===== src/rtl/ula_seq_pkg.sv =====
// Shared types and constants for the ULA sequencer: FSM states, opcodes and
// instruction field positions.
package ula_seq_pkg;

  localparam int INSTR_W     = 16;
  localparam int OP_LO       = 13;
  localparam int IMM_SEL_BIT = 12;
  localparam int RD_LO       = 9;
  localparam int RS_LO       = 6;
  localparam int RT_LO       = 3;
  localparam int IMM_LO      = 0;

  localparam logic [2:0] OP_AND = 3'b000;
  localparam logic [2:0] OP_OR  = 3'b001;
  localparam logic [2:0] OP_ADD = 3'b010;
  localparam logic [2:0] OP_SUB = 3'b110;
  localparam logic [2:0] OP_SLT = 3'b111;

  typedef enum logic [2:0] {
    IDLE,
    DECODE,
    EXEC,
    WB,
    HOLD
  } state_e;

  function automatic logic is_legal_op(input logic [2:0] op);
    case (op)
      OP_AND, OP_OR, OP_ADD, OP_SUB, OP_SLT: is_legal_op = 1'b1;
      default:                               is_legal_op = 1'b0;
    endcase
  endfunction

endpackage


===== src/rtl/ula_seq_ctrl_decode.sv =====
// Combinational instruction decoder: splits the fields, zero-extends the
// immediate and flags illegal opcodes.
module ula_seq_ctrl_decode
  import ula_seq_pkg::*;
#(
  parameter int DATA_W = 8,
  parameter int ADDR_W = 3,
  parameter int IMM_W  = 6
) (
  input  logic [INSTR_W-1:0] i_instr,
  output logic [2:0]         o_op,
  output logic               o_imm_sel,
  output logic [ADDR_W-1:0]  o_rd,
  output logic [ADDR_W-1:0]  o_rs,
  output logic [ADDR_W-1:0]  o_rt,
  output logic [DATA_W-1:0]  o_imm_ext,
  output logic               o_legal
);

  logic [IMM_W-1:0] w_imm;

  assign o_op      = i_instr[OP_LO +: 3];
  assign o_imm_sel = i_instr[IMM_SEL_BIT];
  assign o_rd      = i_instr[RD_LO +: ADDR_W];
  assign o_rs      = i_instr[RS_LO +: ADDR_W];
  assign o_rt      = i_instr[RT_LO +: ADDR_W];
  // The immediate overlaps rt; which one matters is chosen by imm_sel downstream.
  assign w_imm     = i_instr[IMM_LO +: IMM_W];
  assign o_imm_ext = {{(DATA_W - IMM_W){1'b0}}, w_imm};
  assign o_legal   = is_legal_op(o_op);

endmodule


===== src/rtl/ula_seq_ctrl.sv =====
// Multicycle sequencer driving the register file and ULA: IDLE -> DECODE ->
// EXEC -> WB. Optional ULA_SEQ_STEP_EN adds a step input and a HOLD state before WB.
module ula_seq_ctrl
  import ula_seq_pkg::*;
#(
  parameter int DATA_W = 8,
  parameter int ADDR_W = 3,
  parameter int IMM_W  = 6
) (
  input  logic               clk,
  input  logic               rst,
`ifdef ULA_SEQ_STEP_EN
  input  logic               step,
`endif
  input  logic               instr_valid,
  input  logic [15:0]        instr_in,
  output logic               instr_ready,
  output logic [ADDR_W-1:0]  ra1,
  output logic [ADDR_W-1:0]  ra2,
  output logic [ADDR_W-1:0]  wa3,
  output logic               we3,
  output logic [DATA_W-1:0]  wd3,
  output logic               ula_src,
  output logic [DATA_W-1:0]  imm_out,
  output logic [2:0]         ula_control,
  input  logic [DATA_W-1:0]  ula_result_in,
  input  logic               flag_z_in,
  output logic               done,
  output logic [DATA_W-1:0]  result_out,
  output logic               zero_out,
  output logic               illegal,
  output logic               busy
);

  state_e              r_state;
  state_e              w_next_state;
  logic [INSTR_W-1:0]  r_instr;
  logic [DATA_W-1:0]   r_result;
  logic                r_zero;
  logic [ADDR_W-1:0]   r_wa3;

  logic [2:0]          w_op;
  logic                w_imm_sel;
  logic [ADDR_W-1:0]   w_rd;
  logic [ADDR_W-1:0]   w_rs;
  logic [ADDR_W-1:0]   w_rt;
  logic [DATA_W-1:0]   w_imm_ext;
  logic                w_legal;

  // Decoding the held instruction register keeps the datapath controls stable
  // from DECODE until the next accepted instruction.
  ula_seq_ctrl_decode #(
    .DATA_W (DATA_W),
    .ADDR_W (ADDR_W),
    .IMM_W  (IMM_W)
  ) u_decode (
    .i_instr   (r_instr),
    .o_op      (w_op),
    .o_imm_sel (w_imm_sel),
    .o_rd      (w_rd),
    .o_rs      (w_rs),
    .o_rt      (w_rt),
    .o_imm_ext (w_imm_ext),
    .o_legal   (w_legal)
  );

  always_comb begin
    // NOTE: default assigned first so every path drives w_next_state and no latch is inferred.
    w_next_state = r_state;
    case (r_state)
      IDLE:   if (instr_valid) w_next_state = DECODE;
      DECODE: w_next_state = w_legal ? EXEC : IDLE;
`ifdef ULA_SEQ_STEP_EN
      EXEC:   w_next_state = HOLD;
      HOLD:   if (step) w_next_state = WB;
`else
      EXEC:   w_next_state = WB;
      HOLD:   w_next_state = IDLE;
`endif
      WB:     w_next_state = IDLE;
      default: w_next_state = IDLE;
    endcase
  end

  always_ff @(posedge clk or posedge rst) begin
    if (rst) begin
      r_state  <= IDLE;
      r_instr  <= '0;
      r_result <= '0;
      r_zero   <= 1'b0;
      r_wa3    <= '0;
    end else begin
      // NOTE: non-blocking assignments so every register samples pre-edge values.
      r_state <= w_next_state;
      if (r_state == IDLE && instr_valid) r_instr <= instr_in;
      if (r_state == EXEC) begin
        r_result <= ula_result_in;
        r_zero   <= flag_z_in;
      end
      if (w_next_state == WB) r_wa3 <= w_rd;
    end
  end

  assign instr_ready = (r_state == IDLE);
  assign busy        = (r_state != IDLE);
  assign illegal     = (r_state == DECODE) && !w_legal;
  assign we3         = (r_state == WB);
  assign done        = (r_state == WB);
  assign wa3         = r_wa3;
  assign wd3         = r_result;
  assign result_out  = r_result;
  assign zero_out    = r_zero;
  assign ra1         = w_rs;
  assign ra2         = w_rt;
  assign ula_src     = w_imm_sel;
  assign imm_out     = w_imm_ext;
  assign ula_control = w_op;

endmodule


===== config.mk =====
export PLATFORM = asap7
export DESIGN_NAME = ula_seq_ctrl
export DESIGN_NICKNAME = d
export VERILOG_FILES = /design/src/rtl/ula_seq_pkg.sv /design/src/rtl/ula_seq_ctrl_decode.sv /design/src/rtl/ula_seq_ctrl.sv
export SDC_FILE = /design/constraint.sdc
export NUM_CORES = 1
export LEC_CHECK = 0
export ABC_AREA = 1
export BUFFER_PORTS_ARGS = -buffer_cell BUFx2_ASAP7_75t_R
export CORE_UTILIZATION = 50
export CORNER = BC
export CTS_BUF_LIST = BUFx16f_ASAP7_75t_R
export DETAILED_ROUTE_END_ITERATION = 10
export GPL_ROUTABILITY_DRIVEN = 1
export PLACE_DENSITY = 0.81
export SYNTH_ARGS = -nofsm -noshare
export SYNTH_HDL_FRONTEND = slang
export SYNTH_HIERARCHICAL = 1
export SYNTH_MINIMUM_KEEP_SIZE = 0
export SYNTH_SLANG_ARGS = --single-unit

===== constraint.sdc =====
# times in ps, capacitances in fF
create_clock -name clk -period 180 [get_ports clk]
set_clock_uncertainty 15 [all_clocks]
set_input_delay 45 -clock clk [delete_from_list [all_inputs] [get_ports clk]]
set_output_delay 45 -clock clk [all_outputs]
set_load 1 [all_outputs]

==> results of run 1 <==
-- cell type report --
class,count,share of cell area
multi-input combinational,67,0.2314
sequential,30,0.3545
tap,50,0.04545
tie,32,0.04364
inverter,49,0.07000
clock inverter,3,0.005455
clock buffer,5,0.05000
timing repair buffer,82,0.1995
-- synth_stat cells, drive strengths merged --
master and count:
NAND3 1, AO21 2, AND3 1, BUF 37, DFFASRHQN 30, NOR2 2
OAI21 45, AND2 2, TIELO 1, TIEHI 1, NAND2 14, INV 49
-- logic make-up (layout without fill, tap and decap cells) --
kind of cell,count (synthesis),in the layout,share of synthesized area
buffers and inverters,86,139,0.2246
AOI/OAI and AO/OA,47,47,0.2228
DFF,30,30,0.4671
and+or+nand+nor,20,20,0.08204
other,2,32,0.003593
-- registers in the layout, summed over array words and instances (netlist names) --
name and count:
result_out 8, r_state 2, zero_out 1, r_instr 16
wa3 3
-- worst max-delay path by stage --
stage,startpoint,endpoint,slack (ps),depth (start not counted)
2_1_floorplan,r_instr[14]$_DFFE_PP0P_,illegal,19,5
3_3_place_gp,r_instr[15]$_DFFE_PP0P_,illegal,6,6
3_5_place_dp,r_instr[15]$_DFFE_PP0P_,illegal,5,6
4_1_cts,r_instr[14]$_DFFE_PP0P_,illegal,-22,6
5_1_grt,r_instr[14]$_DFFE_PP0P_,illegal,-28,6
6_report,r_instr[14]$_DFFE_PP0P_,illegal,-24,6
-- worst max-delay path: cells and delay by family, from the launching register on --
kind | cells | cell delay, ps
flops | 1 | 42
simple gates | 2 | 32
compound gates | 1 | 8
buf+inv | 3 | 32
-- per-layer routing --
| metal | part of all wire | vias to the layer above | wire (um) | global-route usage |
|---|---|---|---|---|
| M2 | 0.32 | 822 | 137 | 0.1306 |
| M5 | 0.066 | 0 | 28 | 0.02912 |
| M6 | 0 | 0 | 0 | 0 |
| M7 | 0 | - | 0 | 0 |
| M1 | - | 647 | - | - |
| M4 | 0.16 | 36 | 69 | 0.05037 |
| M3 | 0.45 | 105 | 191 | 0.1421 |
-- per-stage QoR --
step	power, mW	setup slack (ps)	std cells	util
2_1_floorplan	1.153	18.71	215	-
3_3_place_gp	1.244	5.911	305	0.6359
3_5_place_dp	1.256	4.582	305	0.6359
4_1_cts	1.678	-22.01	318	0.6872
5_1_grt	1.733	-27.91	318	0.6875
6_report	1.667	-24.38	318	0.6875
-- repair_timing --
item / 4_1_cts / 5_1_grt
setup endpoints to repair: 5 / 3
gates resized for setup: 4 / 1
setup buffers: 5 / 0
pin swaps: 2 / 1
-- power by group through the flow --
stage	registers, mW	clock network [mW]	logic [mW]
2_1_floorplan	0.484	0	0.669
3_3_place_gp	0.506	0	0.738
3_5_place_dp	0.509	0	0.747
4_1_cts	0.488	0.376	0.814
5_1_grt	0.495	0.386	0.853
6_report	0.487	0.373	0.807
==> summary.md, run 1 <==
| Metric | Value |
|---|---|
| Data arrival, critical path | 144 ps |
| Commonest non-fill, non-tap cell in the layout | BUFx2 |
| Sequence of cells on the critical path | INVx2 > AND2x4 > OAI21x1 > INVx1 > AND3x1 > BUFx3 |
| P per Cell Area | 51,970 nW/um^2 |
| Total clock sinks | 30 |
| Initial Util | 0.5219 |
| Maximum vdd drop | 11.72 mV |
| Die footprint | 80.60 um^2 |
| Worst path max stage delay | 42 ps |
| Failing checks | setup timing |
| Nets@finish | 295 |
| R2r setup slk | 21 ps |
| Most frequent cells in the layout | BUFx2 (65), OAI21x1 (45), INVx1 (44) |
| Leakage | 14.35 nW |
| Num rows | 25 |
| Sequential fraction of design power | 0.292 |
| Gp weighted congestion | 0.4898 |
| 1st-pass router iterations | 2 |
| Period minus WS final | 204.4 ps |
| Netlist Area Pre-Place | 24.35 um^2 |
| IO Port Bufs | 68 |
| Clock power frac | 0.224 |
| CTS tree | built |
| FF-to-FF path depth | 6 |
| # setup viols final | 2 |
| Cell accounting for the most synthesized area | DFFASRHQNx1 |
| YS warnings | 33 |
| Fin area | 32.08 um^2 |
| Post-synthesis instance total | 185 |
| Number of buffers created by CTS | 5 |
| Max frequency | 4.893 GHz |
| Comb power frac | 0.484 |
| Max FO, Critical Path | 3 |
| Core area | 46.66 um^2 |
| Sw Ratio | 0.3728 |
| P_int | 1.046 mW |
| Vias per cell | 5.063 |
| DR iter-0 viols | 16 |
| Worst Hold Path EP | r_instr[10]$_DFFE_PP0P_ |
| FF+latch count, synth | 30 |
| Hold crit path type | primary input to register |
| Area taken by multi-input logic gates | 7.421 um^2 |
| H-tree depth | 2 |
| Period utilization | 1.135 |
| Synth unique cells | 19 |
| Max transition margin | 0.7694 |
| Drc violations | 0 |
| Syn avg cell area | 0.1316 um^2 |
| Vias in the first global route | 1,655 |
| Hold depth | 3 |
| Share of layout cells above drive strength 1 | 0.3694 |
| N_diodes | 0 |
| R2r endpoint | wa3[0]$_DFFE_PP0P_ |
| Reg2reg start | r_state[1]$_DFF_PP0_ |
| Crit start category | register |
| First-pass GRT wire length | 709 um |
| GR Util All Layers | 0.07156 |
| Max Cap Viol | 0 |
| Final WL | 427 um |
| Slowest CP cell | DFFASRHQNx1 |
| # fillers | 258 |
| Top post-synthesis cells by area | DFFASRHQNx1 (47%), OAI21x1 (22%), BUFx2 (9.3%) |
| DP HPWL | 342.6 um |
| Switch Pwr | 0.6215 mW |
| Crit Path Class | register to output pin |
| Root Buffer | BUFx16f |
| Final Hold Viols | 0 |
| Chip width | 8.978 um |
| Final Max Tran Viols | 0 |
| Share of Yosys cell area claimed by the top area cell type | 0.4671 |
| Seq. cell area | 11.37 um^2 |
| Crit. End Element | output pin |
| Cts hold-fix bufs | 0 |
| Crit path required time | 120 ps |
| GRT overflow | 0 |
| Syn-to-layout area delta | 31.73% |
| Clk pin slew, worst setup/hold paths | 8 ps |
| Hold Startpoint | instr_in[10] |
| Outcome | finished, violations left |
| TNS Setup | -27.63 ps |
| Worst skew pair latency | 31 ps |
| Clock Path Buffers | 2 |
| Die Y | 8.978 um |
| RSZ-0062 raised after global routing | yes |
| Largest net degree at the start of global routing | 17 |
| Hold_ws | 10.86 ps |
| Routed len/inst | 1.343 um |
| Antenna viol nets, final | 0 |
| Final worst slack | -24.38 ps |
| Slew @ Worst Pin | 73.80 ps |
| Register area share after synthesis | 0.4671 |
| Post-DP Area | 29.67 um^2 |
| DR vias | 1,610 |
| Number of I/O pins | 71 |
No activity file was read; power rests on OpenSTA's default activity.
==> run 2, diff against run 1 <==
CTS_BUF_LIST = BUFx8_ASAP7_75t_R BUFx16f_ASAP7_75t_R   (was BUFx16f_ASAP7_75t_R)
SKIP_CTS_REPAIR_TIMING = 1   (was not set)
==> run 2 against run 1 <==
Compared with the run above:
- sequential share of layout area rose by 0.39 points
- final cell count did not move
- the flow still finishes with violations (setup timing)
- die area did not move
- worst hold slack got worse by 5.2 ps
- non-clock buffer count did not move
==> summary.md, run 2 (synthesized netlist as in run 1, its figures left out) <==
| Metric | Value |
|---|---|
| Outcome | finished, violations left |
| Failing checks | setup timing |
| 1st-pass router iterations | 2 (unchanged) |
| Gp weighted congestion | 0.4898 (unchanged) |
| Final WL | 429 um (+0.47%) |
| Tot Pwr | 1.584 mW (-5.0%) |
| Max frequency | 4.801 GHz (-1.9%) |
| DP HPWL | 342.6 um (unchanged) |
| Clk pin slew, worst setup/hold paths | 10 ps (+3 ps) |
| Crit. End Element | output pin |
| RSZ-0062 raised after global routing | yes |
| Worst skew pair latency | 35 ps (+4 ps) |
| Num rows | 25 (unchanged) |
| Most frequent cells in the layout | BUFx2 (63), OAI21x1 (45), INVx1 (44) |
| Share of layout cells above drive strength 1 | 0.3731 (+0.003731) |
| Routed len/inst | 1.349 um (+0.47%) |
| Seq. cell area | 11.37 um^2 (unchanged) |
| GRT overflow | 0 (unchanged) |
| TNS Setup | -83.77 ps (-56.14 ps) |
| Vias in the first global route | 1,620 (-2.1%) |
| Period minus WS final | 208.3 ps (+3.936 ps) |
| Max reg flops | 16 (unchanged) |
| CTS tree | built |
| Syn-to-layout area delta | 30.30% |
| First-pass GRT wire length | 694 um (-2.1%) |
| # fillers | 267 (+3.5%) |
| # setup viols final | 5 (+3) |
| P per Cell Area | 49,940 nW/um^2 (-3.9%) |
| Crit start category | register |
| Drc violations | 0 (unchanged) |
| N_diodes | 0 (unchanged) |
| Die Y | 8.978 um (unchanged) |
| FF-to-FF path depth | 5 (-1) |
| DR vias | 1,619 (+0.56%) |
| Core area | 46.66 um^2 (unchanged) |
| Crit path required time | 120 ps (about the same) |
| Clock Path Buffers | 2 (unchanged) |
| Slew @ Worst Pin | 74.26 ps (+0.4536 ps) |
| Max FO, Critical Path | 3 (unchanged) |
| Die footprint | 80.60 um^2 (unchanged) |
| Crit Path Class | register to output pin |
| H-tree depth | 2 (unchanged) |
| Area taken by multi-input logic gates | 7.480 um^2 (+0.79%) |
| GR Util All Layers | 0.07009 (-0.001468) |
| DR iter-0 viols | 17 (+1) |
| Period utilization | 1.157 (+0.02187) |
| Hold_ws | 5.675 ps (-5.189 ps) |
| Hold depth | 3 (unchanged) |
| Total clock sinks | 30 (unchanged) |
| Max Cap Viol | 0 (unchanged) |
| Final worst slack | -28.31 ps (-3.936 ps) |
| Hold crit path type | primary input to register |
| Final Hold Viols | 0 (unchanged) |
| Biggest register | r_instr |
| Number of I/O pins | 71 (unchanged) |
| Final Max Tran Viols | 0 (unchanged) |
| IO Port Bufs | 68 (unchanged) |
| Largest net degree at the start of global routing | 17 (unchanged) |
| Leakage | 13.84 nW (-3.5%) |
| Max transition margin | 0.7680 (-0.001417) |
| Nets@finish | 295 (unchanged) |
| Root Buffer | BUFx8 |
| Maximum vdd drop | 11.80 mV (+0.73%) |
| Number of buffers created by CTS | 5 (unchanged) |
| Data arrival, critical path | 148 ps (+4 ps) |
| Vias per cell | 5.091 (+0.56%) |
| Chip width | 8.978 um (unchanged) |
| Initial Util | 0.5219 (unchanged) |
| Commonest non-fill, non-tap cell in the layout | BUFx2 |
| Antenna viol nets, final | 0 (unchanged) |
==> run 2: report_power, final <==
group	internal (mW)	switching, mW
clock network	0.200	0.0899
registers	0.423	0.0671
logic	0.362	0.442
==> run 2: final cells by class <==
type / count / share of cell area
multi-input combinational: 67 / 0.2358
inverter: 49 / 0.07077
tap: 50 / 0.04596
sequential: 30 / 0.3585
timing repair buffer: 82 / 0.2008
clock buffer: 8 / 0.04412
tie: 32 / 0.04412
==> run 2: layer usage <==
layer / vias up / routed length [um] / GRT usage
M1: 647 / - / -
M2: 829 / 133 / 0.1255
M3: 110 / 201 / 0.1400
M4: 33 / 67 / 0.04984
M5: 0 / 27 / 0.02967
M6: 0 / 0 / 0
M7: - / 0 / 0
==> run 2: metrics by stage <==
stage | utilization | worst slack, ps | instances | area [um^2]
after floorplan | - | 18.71 | 215 | 25.66
after global placement | 0.6359 | 5.911 | 305 | 29.67
after detailed placement | 0.6359 | 4.582 | 305 | 29.67
after CTS | 0.6659 | -34.04 | 313 | 31.07
after global routing | 0.6800 | -31.98 | 318 | 31.73
final | 0.6800 | -28.31 | 318 | 31.73
==> run 2: critical path, stage by stage (launching register included) <==
cell	delay, ps
DFFASRHQNx1	42
INVx2	11
AND2x4	14
OAI21x1	8
INVx1	7
AND3x1	17
BUFx3	13
==> run 2: final timing paths <==
kind / end / slack [ps] / start
hold reg to reg: wa3[0]$_DFFE_PP0P_ / 23 / wa3[0]$_DFFE_PP0P_
min in group asynchronous: result_out[5]$_DFFE_PP0P_ / 13 / rst
setup reg to reg: r_instr[10]$_DFFE_PP0P_ / 12 / r_state[1]$_DFF_PP0_
hold / removal: r_instr[2]$_DFFE_PP0P_ / 6 / instr_in[2]
max in group asynchronous: r_state[0]$_DFF_PP0_ / 123 / rst
setup / recovery: illegal / -28 / r_instr[14]$_DFFE_PP0P_
